[src/rtl/rpsc_fault_pkg.sv]
// Shared constants and helpers for the RPSC fault-latch card.
package rpsc_fault_pkg;

  localparam int RPSC_MAX_CH = 32;
  localparam int RPSC_CNT_W  = 8;

  localparam logic [RPSC_MAX_CH-1:0] RPSC_HOLD_MASK_DEF = 32'h0000_00F7;
  localparam logic [RPSC_MAX_CH-1:0] RPSC_OUT_MASK_DEF  = 32'h0000_000F;

  localparam logic [RPSC_CNT_W-1:0] RPSC_CNT_MAX = '1;

  // Width of a channel index; a single-channel card still needs one bit.
  function automatic int rpsc_idx_w(input int n);
    return (n > 1) ? $clog2(n) : 1;
  endfunction

endpackage

[src/rtl/rpsc_fault_chan.sv]
// One fault channel: two-flop synchroniser, debounce counter and state flop.
// HOLD=1 latches the state until the operator clear; HOLD=0 makes it transparent.
module rpsc_fault_chan
  import rpsc_fault_pkg::*;
#(
  parameter int DEB_CYC = 4,
  parameter bit HOLD    = 1'b1
) (
  input  logic clk,
  input  logic reset,
  input  logic clr,
  input  logic fault_in,
  output logic st,
  output logic st_nxt
);

  localparam logic [RPSC_CNT_W-1:0] DEB_LIM = RPSC_CNT_W'(DEB_CYC);

  logic [1:0]            sync;
  logic [RPSC_CNT_W-1:0] cnt;
  logic [RPSC_CNT_W-1:0] cnt_nxt;
  logic                  qual_nxt;

  // NOTE: every variable driven here gets a default first so no path can infer a latch.
  always_comb begin
    cnt_nxt = '0;
    if (sync[1]) begin
      cnt_nxt = (cnt == DEB_LIM) ? cnt : cnt + 1'b1;
    end
    qual_nxt = (cnt_nxt == DEB_LIM);
    // Set beats clear, so a still-qualified latched fault survives the clear.
    if (HOLD) begin
      st_nxt = qual_nxt | (st & ~clr);
    end else begin
      st_nxt = qual_nxt;
    end
  end

  // NOTE: state flops use non-blocking assignment so all registers update together.
  always_ff @(posedge clk or posedge reset) begin
    if (reset) begin
      sync <= '0;
      cnt  <= '0;
      st   <= 1'b0;
    end else begin
      sync <= {sync[0], fault_in};
      cnt  <= cnt_nxt;
      st   <= st_nxt;
    end
  end

endmodule

[src/rtl/rpsc_fault_card.sv]
// Parametrised RPSC fault-latch card: N_CH channels, masks, LA test points,
// event counter and first-fault record (built only with RPSC_FIRST_FAULT_EN).
module rpsc_fault_card
  import rpsc_fault_pkg::*;
#(
  parameter int                     N_CH      = 8,
  parameter int                     DEB_CYC   = 4,
  parameter logic [RPSC_MAX_CH-1:0] HOLD_MASK = RPSC_HOLD_MASK_DEF,
  parameter logic [RPSC_MAX_CH-1:0] OUT_MASK  = RPSC_OUT_MASK_DEF
) (
  input  logic                          clk,
  input  logic                          reset,
  input  logic                          reset_hold_error,
  input  logic                          LA_Test,
  input  logic [N_CH-1:0]               fault_in,
  output logic [N_CH-1:0]               out,
  output logic [N_CH-1:0]               la,
  output logic                          fault_any,
  output logic [RPSC_CNT_W-1:0]         fault_cnt,
  output logic                          ff_valid,
  output logic [rpsc_idx_w(N_CH)-1:0]   ff_idx
);

  localparam int IDX_W = rpsc_idx_w(N_CH);

  logic [N_CH-1:0]       st;
  logic [N_CH-1:0]       st_nxt;
  logic [N_CH-1:0]       st_rise;
  logic [5:0]            rise_cnt;
  logic [RPSC_CNT_W:0]   cnt_sum;
  logic [RPSC_CNT_W-1:0] fault_cnt_nxt;

  for (genvar i = 0; i < N_CH; i++) begin : g_chan
    rpsc_fault_chan #(
      .DEB_CYC (DEB_CYC),
      .HOLD    (HOLD_MASK[i])
    ) u_chan (
      .clk      (clk),
      .reset    (reset),
      .clr      (reset_hold_error),
      .fault_in (fault_in[i]),
      .st       (st[i]),
      .st_nxt   (st_nxt[i])
    );
  end

  assign st_rise = st_nxt & ~st;

  always_comb begin
    rise_cnt = '0;
    for (int i = 0; i < N_CH; i++) begin
      rise_cnt = rise_cnt + 6'(st_rise[i]);
    end
    cnt_sum       = {1'b0, fault_cnt} + (RPSC_CNT_W + 1)'(rise_cnt);
    fault_cnt_nxt = cnt_sum[RPSC_CNT_W] ? RPSC_CNT_MAX : cnt_sum[RPSC_CNT_W-1:0];
  end

  // Outputs are registered from the next channel state so they move on the same edge as st.
  always_ff @(posedge clk or posedge reset) begin
    if (reset) begin
      out       <= '0;
      la        <= '0;
      fault_any <= 1'b0;
      fault_cnt <= '0;
    end else begin
      out       <= st_nxt & OUT_MASK[N_CH-1:0];
      la        <= st_nxt | {N_CH{LA_Test}};
      fault_any <= |st_nxt;
      fault_cnt <= fault_cnt_nxt;
    end
  end

`ifdef RPSC_FIRST_FAULT_EN
  logic [IDX_W-1:0] low_idx;

  always_comb begin
    low_idx = '0;
    for (int i = N_CH - 1; i >= 0; i--) begin
      if (st_rise[i]) low_idx = IDX_W'(i);
    end
  end

  // The clear outranks a capture on the same edge.
  always_ff @(posedge clk or posedge reset) begin
    if (reset) begin
      ff_valid <= 1'b0;
      ff_idx   <= '0;
    end else if (reset_hold_error) begin
      ff_valid <= 1'b0;
      ff_idx   <= '0;
    end else if (!ff_valid && (|st_rise)) begin
      ff_valid <= 1'b1;
      ff_idx   <= low_idx;
    end
  end
`else
  assign ff_valid = 1'b0;
  assign ff_idx   = '0;
`endif

endmodule

[config.mk]
export PLATFORM = ihp-sg13g2
export DESIGN_NAME = rpsc_fault_card
export DESIGN_NICKNAME = d
export VERILOG_FILES = /design/src/rtl/rpsc_fault_pkg.sv /design/src/rtl/rpsc_fault_chan.sv /design/src/rtl/rpsc_fault_card.sv
export SDC_FILE = /design/constraint.sdc
export NUM_CORES = 1
export LEC_CHECK = 0
export BUFFER_PORTS_ARGS = -buffer_cell sg13g2_buf_2
export CAP_MARGIN = 20
export CORE_ASPECT_RATIO = 0.6
export CORE_MARGIN = 20
export CORE_UTILIZATION = 50
export DETAILED_ROUTE_END_ITERATION = 7
export GPL_ROUTABILITY_DRIVEN = 0
export PLACE_DENSITY = 0.73
export SLEW_MARGIN = 20
export SYNTH_ARGS = -nofsm -noshare
export SYNTH_HDL_FRONTEND = slang
export SYNTH_HIERARCHICAL = 1
export SYNTH_SLANG_ARGS = --single-unit
[constraint.sdc]
create_clock -name clk -period 2.19 [get_ports clk]
set_clock_uncertainty 0.15 [all_clocks]
set_input_delay 0.438 -clock clk [delete_from_list [all_inputs] [get_ports clk]]
set_output_delay 0.438 -clock clk [all_outputs]
set_load 0.01 [all_outputs]
==> impl_metrics.toml, run 1 <==
[synth]
syn_area_um2 = 9536
yosys_warnings = 11
ys.flop_type = "dfrbpq_1"
yosys.cell_types.count = 30
ys_seq_elements = 109
synth_top_area_share_pct = 56.00
syn_inst = 530
syn_avg_cell_area_um2 = 17.99
synthTopCellsByArea = "dfrbpq_1 56%, xnor2_1 4.9%, and2_1 3.6%"
ys_seq_area_share_pct = 56.00
synth_top_cell_by_area = "dfrbpq_1"
synthMostInstantiatedCell = "dfrbpq_1"
synth.top_cells.by_count = "109 x dfrbpq_1, 47 x inv_1, 38 x and2_1, 36 x o21ai_1, 32 x xnor2_1"

[power_and_ir_drop]
intPower_w = 0.004407
swShare_pct = 19.98
power_w = 0.005508
seqPwrFrac_pct = 55.0
cellPowerDensity_nw_per_um2 = 477.1
clockPowerShare_pct = 29.9
vdd.ir_drop.worst_v = 0.01217
p_leak_nw = 490.2
p_switching_w = 0.001100
power_frac_comb_pct = 15.1

[sta]
fin_crit_ns = 2.419
finalSetupViolations = 8
max_freq_mhz = 413.3
fin_crit_sh_pct = 110.5
hold_violations = 0
slew_violations = 0
fin_setup_tns_ns = -1.498
grt_setup_unrepaired = "true"
drv_fanout = 1
slew_headroom_pct = 84.72
fin_ws_ns = -0.2294
worst_pin_slew_ns = 0.3832

[clock_network]
h-tree-depth = 4
cts_buffers = 17
clockRootBuffer = "buf_8"
ctsHoldBuffers = 0
clockBufferDepth = 2
clk_latency_ns = 0.30
cts_tree = "built"
clock-sinks = 109
clk_pin_slew_ns = 0.03

[floorplan]
taps = 0
dieArea_um2 = 32080
die_y_um = 147.0
start_util_pct = 52.47
core-area_um2 = 18170
pin_count = 41
rows = 27
die_w_um = 218.3

[cells_and_area]
fin_nets = 710
diodes = 0
area_growth_pct = 21.04
drive_gt1_share_pct = 12.16
design_area_um2 = 11540
fin_util_pct = 63.51

[critical_path]
slowest_stage = "a221oi_1"
required_ns = 2.22
crit_chain = "nor2b_2 > nand3_1 > o21ai_1 > nand2b_1 > nor4_2 > a221oi_1 > a21o_1 > a221oi_1 > or3_1 > a22oi_1 > nor4_2 > mux2_1"
max_stage_delay_ns = 0.23
critical_path_arrival_ns = 2.45
cp_max_fo = 3
critPathKind = "flop to flop"
crit_path_end_kind = "flop"
cp-start-kind = "flop"

[detailed_routing]
wl_um = 16390
avgViaCountPerCell = 6.186
drtIter0Drc = 201
wire_per_inst_um = 23.45
final_antenna_net_count = 0
drc_errors = 0
drt_pre_antenna_iters = 4
vias = 4324

[global_route]
track_usage_pct = 7.060
grt_pass1_wl_um = 26860
grt_pass1_vias = 4382
grt_max_degree = 17
grt_overflow_total = 0
antenna_found_initial = 0

[flow_run]
cap_viol_max_count = 0

[place]
port_buffers = 32
dpl-instance-area_um2 = 10590
hpwl_um = 12380
place_ws_ns = -0.3463

[status]
status = "finished, violations left"
violations = "max-fanout violations, negative setup slack"

[hold_path]
hold_class = "flop to flop"
==> state kept, by name, indices dropped and copies added (netlist names) <==
signal              flops
la                      8
g_chan.u_chan/cnt      64
out                     4
g_chan.u_chan/sync     16
g_chan.u_chan/st        8
fault_any               1
fault_cnt               8
==> cell type report <==
type / instances / area [µm²]
Multi-Input combinational cell: 365 / 3950
Sequential cell: 109 / 5342
Inverter: 47 / 255.8
Timing Repair Buffer: 150 / 1172
Clock buffer: 17 / 749.3
Tie cell: 8 / 58.06
Clock inverter: 3 / 16.33
Fill cell: 873 / 6632
==> logic make-up after synthesis <==
group                     Yosys count  synth area share (%)
AOI/OAI and AO/OA                  90                 9.414
xor gates and xnor gates           42                 6.393
buffers and inverters              55                 3.292
DFF                               109                 56.00
muxes                              15                 2.854
other                               1               0.07611
and+or+nand+nor                   218                 21.98
==> what timing repair did <==
item / 4_1_cts / 5_1_grt
pin swaps: 20 / 13
endpoints found under the setup margin: 8 / 8
setup buffers: 12 / 2
gates resized for setup: 12 / 3
==> per-layer routing <==
metal	GRT usage, %	wire length (µm)	vias up
Metal1	-	-	2227
Metal2	18.04	8427	1932
Metal3	10.60	6961	161
Metal4	0.5704	965	4
Metal5	0	39	-
==> metrics by stage <==
step / hold WS, ns / instances
after global routing: 0.04058 / 699
after floorplan: 0.03358 / 537
final: 0.04169 / 699
after CTS: 0.04151 / 697
after detailed placement: 0.03422 / 665
after global placement: 0.03392 / 665
==> critical path, delay by kind of cell (launching register included) <==
family	cells	cell delay (ns)
and+or+nand+nor	6	0.98
muxes	1	0.19
AOI/OAI and AO/OA	5	0.81
DFF	1	0.18
==> power groups by stage <==
stage	logic (W)	clock network [W]	registers, W
2_1_floorplan	0.000459	0	0.00305
3_3_place_gp	0.000753	0	0.00304
3_5_place_dp	0.000786	0	0.00305
4_1_cts	0.000815	0.00168	0.00303
5_1_grt	0.000910	0.00174	0.00305
6_report	0.000832	0.00165	0.00303
==> worst paths after layout <==
kind                                               start                        to  slack (ns)  depth (start not counted)
worst min-delay path            g_chan[5].u_chan/sync[0]  g_chan[5].u_chan/sync[1]        0.04                          0
worst max-delay path            g_chan[4].u_chan/sync[1]              fault_cnt[6]       -0.23                         12
worst min register to register  g_chan[5].u_chan/sync[0]  g_chan[5].u_chan/sync[1]        0.04                          0
min in group asynchronous                          reset       g_chan[1].u_chan/st        0.33                          2
max in group asynchronous                          reset   g_chan[2].u_chan/cnt[3]        1.13                          4
worst max register to register  g_chan[4].u_chan/sync[1]              fault_cnt[6]       -0.23                         12
==> cells in the final DEF, fill, tap and decap left out, types with 16 or more instances in the layout <==
master	instances
a21oi_1	29
and2_1	37
buf_1	110
buf_16	16
buf_2	38
dfrbpq_1	108
inv_1	50
nand2_1	26
nand2b_1	19
nand3_1	19
nor2_1	19
o21ai_1	36
or3_1	20
xnor2_1	32
No activity file was read; power rests on OpenSTA's default activity.
==> run 2, diff against run 1 <==
--- a/config.mk
+++ b/config.mk
@@ -7,12 +7,14 @@
 export LEC_CHECK = 0
 export BUFFER_PORTS_ARGS = -buffer_cell sg13g2_buf_2
 export CAP_MARGIN = 20
+export CELL_PAD_IN_SITES_DETAIL_PLACEMENT = 0
+export CELL_PAD_IN_SITES_GLOBAL_PLACEMENT = 2
 export CORE_ASPECT_RATIO = 0.6
 export CORE_MARGIN = 20
-export CORE_UTILIZATION = 50
+export CORE_UTILIZATION = 37
 export DETAILED_ROUTE_END_ITERATION = 7
 export GPL_ROUTABILITY_DRIVEN = 0
-export PLACE_DENSITY = 0.73
+export PLACE_DENSITY_LB_ADDON = 0.1
 export SLEW_MARGIN = 20
 export SYNTH_ARGS = -nofsm -noshare
 export SYNTH_HDL_FRONTEND = slang
==> run 2 against run 1 <==
Against the previous run: the flow still finishes with violations (max-fanout violations, negative setup slack); worst hold slack hardly changed; cell count is 6.3% higher; first-iteration DRC count is 16% lower; die area is 27% higher.
==> impl_metrics.toml, run 2 (synthesis gave the netlist of run 1 again) <==
[cells_and_area]
largest_reg_flops = 64
drive_gt1_share_pct = 12.25
diodes = 0
largest-register = "g_chan.u_chan/cnt"
largestRegisters = "g_chan.u_chan/cnt x64, g_chan.u_chan/sync x16"
multiInputGateArea_um2 = 3964
final_common_cell = "buf_1"
fin_nets = 754
layout_common_cells = "152 x buf_1, 107 x dfrbpq_1, 50 x inv_1"
area_growth_pct = 24.81
fillCellCount = 1486
seq_area_um2 = 5343

[sta]
slew_violations = 0
fin_crit_sh_pct = 106.1
fin_ws_ns = -0.1341
finalSetupViolations = 8
hold_violations = 0
fin_crit_ns = 2.324
fin_setup_tns_ns = -0.7169
grt_setup_unrepaired = "true"
slew_headroom_pct = 83.94
holdWs_ns = 0.04209
max_freq_mhz = 430.3
drv_fanout = 1
worst_pin_slew_ns = 0.4026

[power_and_ir_drop]
p_switching_w = 0.001085
intPower_w = 0.004437
seqPwrFrac_pct = 54.6
power_frac_comb_pct = 15.5
vdd.ir_drop.worst_v = 0.02736
cellPowerDensity_nw_per_um2 = 464.0
p_leak_nw = 880.1
clockPowerShare_pct = 29.9
swShare_pct = 19.64

[floorplan]
dieArea_um2 = 40640
die_y_um = 164.4
pin_count = 41
start_util_pct = 38.11
taps = 0
core-area_um2 = 25020
die_w_um = 247.3
rows = 32

[critical_path]
cp_max_fo = 3
crit_path_end_kind = "flop"
reg2regPathDepth = 15
r2r-start = "g_chan[0].u_chan/cnt[5]"
cp-start-kind = "flop"
critical_path_arrival_ns = 2.36
required_ns = 2.22
startpoint = "g_chan[0].u_chan/cnt[5]"
critPathKind = "flop to flop"
reg2reg_slack_ns = -0.13
rr_endpoint = "fault_cnt[5]"

[status]
violations = "max-fanout violations, negative setup slack"
status = "finished, violations left"

[clock_network]
clk_latency_ns = 0.30
h-tree-depth = 4
cts_tree = "built"
clk_pin_slew_ns = 0.03
clock-sinks = 109
clockBufferDepth = 2
cts_buffers = 17
clockRootBuffer = "buf_8"

[flow_run]
cap_viol_max_count = 0

[place]
port_buffers = 32
hpwl_um = 11920

[detailed_routing]
drc_errors = 0
final_antenna_net_count = 0
wl_um = 15970
drt_pre_antenna_iters = 4
vias = 4191
wire_per_inst_um = 21.49
avgViaCountPerCell = 5.641
drtIter0Drc = 169

[global_route]
antenna_found_initial = 0
grt_overflow_total = 0
grt_pass1_vias = 4710
grt_pass1_wl_um = 27720
grt_max_degree = 17
track_usage_pct = 5.722

[hold_path]
holdPathEnd = "g_chan[7].u_chan/sync[1]"
hold_start = "g_chan[7].u_chan/sync[0]"
hold_class = "flop to flop"
min_path_cells = 0
## run 2: cell types whose count changed in the layout (fill, tap and decap cells not counted), sizes merged
cell  change
buf      +44
## run 2: what timing repair did
item	4_1_cts	5_1_grt
pin swaps	26	15
setup buffers	42	5
resized for setup	18	2
cloned	0	0
hold buffers	0	0
endpoints found under the setup margin	8	12
## run 2: through the flow
step / std cells / total power, W / util [%] / instance area (µm²) / worst slack [ns]
global placement: 689 / 0.003832 / 43.12 / 10790 / -0.2395
detailed placement: 689 / 0.003837 / 43.12 / 10790 / -0.2919
floorplan: 537 / 0.003511 / - / 9591 / -0.1800
global route: 743 / 0.005766 / 47.56 / 11900 / -0.2929
finish: 743 / 0.005523 / 47.56 / 11900 / -0.1341
CTS: 749 / 0.005575 / 47.70 / 11940 / -0.1320
## run 2: worst max-delay path by stage
stage              endpoint  slack [ns]  cells past startpoint
6_report       fault_cnt[5]       -0.13                     15
5_1_grt        fault_cnt[5]       -0.29                     14
4_1_cts        fault_cnt[6]       -0.13                     13
3_5_place_dp   fault_cnt[5]       -0.29                     13
3_3_place_gp   fault_cnt[5]       -0.24                     13
2_1_floorplan  fault_cnt[5]       -0.18                     11
## run 2: worst max-delay path: stages, from the launching register on
cell      delay [ns]
dfrbpq_2        0.19
nor3_2          0.10
nand3_1         0.10
buf_4           0.09
o21ai_1         0.12
nor2b_2         0.16
xor2_1          0.14
buf_1           0.11
xnor2_1         0.10
buf_1           0.11
a221oi_1        0.18
xnor2_1         0.14
a22oi_1         0.15
buf_1           0.11
nor3_2          0.10
mux2_1          0.18
## run 2: power by group through the flow
stage / Sequential [W] / Clock [W] / Combinational, W
floorplan: 0.00305 / 0 / 0.000459
global placement: 0.00304 / 0 / 0.000797
detailed placement: 0.00304 / 0 / 0.000799
CTS: 0.00302 / 0.00170 / 0.000861
global route: 0.00303 / 0.00177 / 0.000960
finish: 0.00301 / 0.00165 / 0.000855
## run 2: metal layers
layer / track usage (%) / routed length [µm] / vias up
Metal1: - / - / 2311
Metal2: 12.82 / 8080 / 1848
Metal3: 10.15 / 7685 / 30
Metal4: 0.2447 / 199 / 2
Metal5: 0 / 3 / -
## run 2: area by class of cell
type / count / share of cell area (%)
Clock buffer: 17 / 6.296
Clock inverter: 3 / 0.1372
Inverter: 47 / 2.149
Multi-Input combinational cell: 365 / 33.31
Sequential cell: 109 / 44.89
Tie cell: 8 / 0.4878
Timing Repair Buffer: 194 / 12.73
==> run 3, diff against run 2 <==
--- a/config.mk
+++ b/config.mk
@@ -5,16 +5,18 @@
 export SDC_FILE = /design/constraint.sdc
 export NUM_CORES = 1
 export LEC_CHECK = 0
+export ABC_AREA = 1
 export BUFFER_PORTS_ARGS = -buffer_cell sg13g2_buf_2
 export CAP_MARGIN = 20
 export CELL_PAD_IN_SITES_DETAIL_PLACEMENT = 0
 export CELL_PAD_IN_SITES_GLOBAL_PLACEMENT = 2
 export CORE_ASPECT_RATIO = 0.6
 export CORE_MARGIN = 20
-export CORE_UTILIZATION = 37
+export CORE_UTILIZATION = 36
 export DETAILED_ROUTE_END_ITERATION = 7
 export GPL_ROUTABILITY_DRIVEN = 0
 export PLACE_DENSITY_LB_ADDON = 0.1
+export RECOVER_POWER = 50
 export SLEW_MARGIN = 20
 export SYNTH_ARGS = -nofsm -noshare
 export SYNTH_HDL_FRONTEND = slang
==> run 3 against run 2 <==
Against the previous run: the flow still finishes with violations (max-fanout violations, negative setup slack); power shrank 4.2%; clock-buffer cell count increased by 12; worst hold slack hardly changed; critical path depth rose by 10; non-clock buffer count grew 68; die area up 1.4%; synthesized cell count increased by 14%; global-route usage rose by 0.44 points; first-iteration DRC count is 27% higher; via count is 10% higher; setup slack worse by 0.57 ns; largest cell class unchanged; critical path type unchanged; sequential share of layout area decreased by 1.5 points.
==> impl_metrics.toml, run 3 <==
[sta]
grt_setup_unrepaired = "true"
fin_setup_tns_ns = -6.237
fin_crit_sh_pct = 132.1
finalSetupViolations = 9
slew_violations = 0
slew_headroom_pct = 89.77
worst_pin_slew_ns = 0.2566
fin_ws_ns = -0.7028
drv_fanout = 1
holdWs_ns = 0.04223
max_freq_mhz = 345.7
hold_violations = 0
fin_crit_ns = 2.893

[detailed_routing]
drt_pre_antenna_iters = 6
vias = 4623
drc_errors = 0
wl_um = 17720
drtIter0Drc = 215
wire_per_inst_um = 19.76
avgViaCountPerCell = 5.154
final_antenna_net_count = 0

[floorplan]
die_w_um = 249.0
dieArea_um2 = 41190
start_util_pct = 37.36
die_y_um = 165.4
pin_count = 41
rows = 32
core-area_um2 = 25260
taps = 0

[cells_and_area]
fin_util_pct = 48.81
final_common_cell = "buf_1"
drive_gt1_share_pct = 10.93
area_growth_pct = 30.63
largestRegisters = "g_chan.u_chan/cnt x64, g_chan.u_chan/sync x16"
layout_common_cells = "238 x buf_1, 106 x dfrbpq_1, 97 x nand3_1"
design_area_um2 = 12330
largest-register = "g_chan.u_chan/cnt"
largest_reg_flops = 64
fin_nets = 896
diodes = 0

[critical_path]
r2r-start = "g_chan[0].u_chan/cnt[0]"
rr_endpoint = "fault_cnt[6]"
cp_max_fo = 4
cp-start-kind = "flop"
critPathKind = "flop to flop"
required_ns = 2.22
startpoint = "g_chan[0].u_chan/cnt[0]"
reg2regPathDepth = 25
crit_path_end_kind = "flop"
endpoint = "fault_cnt[6]"
critical_path_arrival_ns = 2.93
reg2reg_slack_ns = -0.70

[place]
place_ws_ns = -0.5434
hpwl_um = 12930
port_buffers = 32
dpl-instance-area_um2 = 11050

[global_route]
track_usage_pct = 6.158
grt_pass1_wl_um = 29200
grt_max_degree = 17
antenna_found_initial = 0
grt_pass1_vias = 4877
grt_overflow_total = 0

[synth]
synthMostInstantiatedCell = "dfrbpq_1"
ys.flop_type = "dfrbpq_1"
syn_avg_cell_area_um2 = 15.62
synth.top_cells.by_count = "109 x dfrbpq_1, 97 x nand2_1, 97 x nand3_1, 92 x inv_1, 62 x nor2_1"
yosys_warnings = 11
syn_inst = 604
yosys.cell_types.count = 25
ys_seq_area_share_pct = 56.59
ys_seq_elements = 109
synth_top_cell_by_area = "dfrbpq_1"
syn_area_um2 = 9437
synth_top_area_share_pct = 56.59
synthTopCellsByArea = "dfrbpq_1 57%, nand3_1 9.3%, nand2_1 7.5%"

[clock_network]
cts_tree = "built"
clk_latency_ns = 0.30
clockBufferDepth = 2
clk_pin_slew_ns = 0.03
h-tree-depth = 4
clock-sinks = 109
cts_buffers = 17
clockRootBuffer = "buf_8"

[power_and_ir_drop]
cellPowerDensity_nw_per_um2 = 429.1
p_leak_nw = 869.5
vdd.ir_drop.worst_v = 0.006226

[flow_run]
cap_viol_max_count = 0

[hold_path]
hold_class = "flop to flop"

[status]
status = "finished, violations left"
violations = "max-fanout violations, negative setup slack"
-- run 3: changes by cell type after synthesis, moves of 10 or more --
cell / before / now
nand3_1: 19 / 97
nand2_1: 26 / 97
inv_1: 47 / 92
nor2_1: 22 / 62
and2_1: 38 / 3
o21ai_1: 36 / 4
xnor2_1: 32 / 6
a21oi_1: 31 / 10
or3_1: 20 / 0
mux2_1: 15 / 0
nand2b_1: 19 / 33
a22oi_1: 10 / 0
-- run 3: per-layer routing --
layer | vias to the layer above | wire (µm) | part of all wire [%] | track usage (%)
Metal1 | 2567 | - | - | -
Metal2 | 1983 | 9044 | 51 | 14.99
Metal3 | 73 | 8163 | 46 | 10.12
Metal4 | 0 | 514 | 2.9 | 0.1544
Metal5 | - | 0 | 0 | 0
-- run 3: final cells by class --
class	count	area [µm²]
tie	8	58.06
multi-input combinational	393	3567
inverter	93	511.7
fill	1506	12930
clock inverter	3	16.33
timing repair buffer	262	1992
clock buffer	29	836.4
sequential	109	5345
-- run 3: worst min path at each step --
stage                        startpoint                        to  depth (start not counted)
5_1_grt                     fault_in[5]  g_chan[5].u_chan/sync[0]                          1
4_1_cts        g_chan[0].u_chan/sync[0]  g_chan[0].u_chan/sync[1]                          0
2_1_floorplan  g_chan[0].u_chan/sync[0]  g_chan[0].u_chan/sync[1]                          0
6_report       g_chan[5].u_chan/sync[0]  g_chan[5].u_chan/sync[1]                          0
3_3_place_gp   g_chan[5].u_chan/sync[0]  g_chan[5].u_chan/sync[1]                          0
3_5_place_dp   g_chan[3].u_chan/sync[0]  g_chan[3].u_chan/sync[1]                          0
-- run 3: kinds of logic (layout without fill, tap and decap cells) --
family | Yosys count | count (layout) | share of synthesized area [%]
xor+xnor | 11 | 11 | 1.692
compound gates | 16 | 16 | 1.654
simple gates | 366 | 366 | 33.96
flops | 109 | 109 | 56.59
other cells | 1 | 8 | 0.07691
buf+inv | 101 | 387 | 6.037
-- run 3: power by group --
group          internal, W  switching, W
combinational     0.000291      0.000319
clock              0.00116      0.000598
sequential         0.00285     0.0000673
-- run 3: what timing repair did --
item,CTS,global route
setup endpoints to repair,8,13
hold buffers,0,0
resized for setup,7,14
setup buffers,61,11
pin swaps,12,18
-- run 3: worst max-delay path, stage by stage (launching register included) --
cell	delay (ns)
dfrbpq_2	0.20
nand3_1	0.14
nor3_2	0.15
nand2_2	0.08
nand3_1	0.07
buf_1	0.08
nor2b_2	0.09
nand3_1	0.11
nand2_2	0.06
nand3_1	0.13
buf_1	0.11
nand2_2	0.04
nand2_2	0.05
nand3_1	0.07
nand3_1	0.15
and2_1	0.12
xor2_1	0.13
xor2_1	0.14
o21ai_1	0.15
nand2_1	0.09
nand2_2	0.05
nand2_2	0.06
nand2_1	0.06
nand3_1	0.14
nand2_1	0.06
nor2b_1	0.09
-- run 3: stage by stage --
step,std cells,total power [W]
floorplan,611,0.003257
global placement,815,0.003483
detailed placement,815,0.003487
CTS,908,0.005325
global route,897,0.005489
finish,897,0.005289
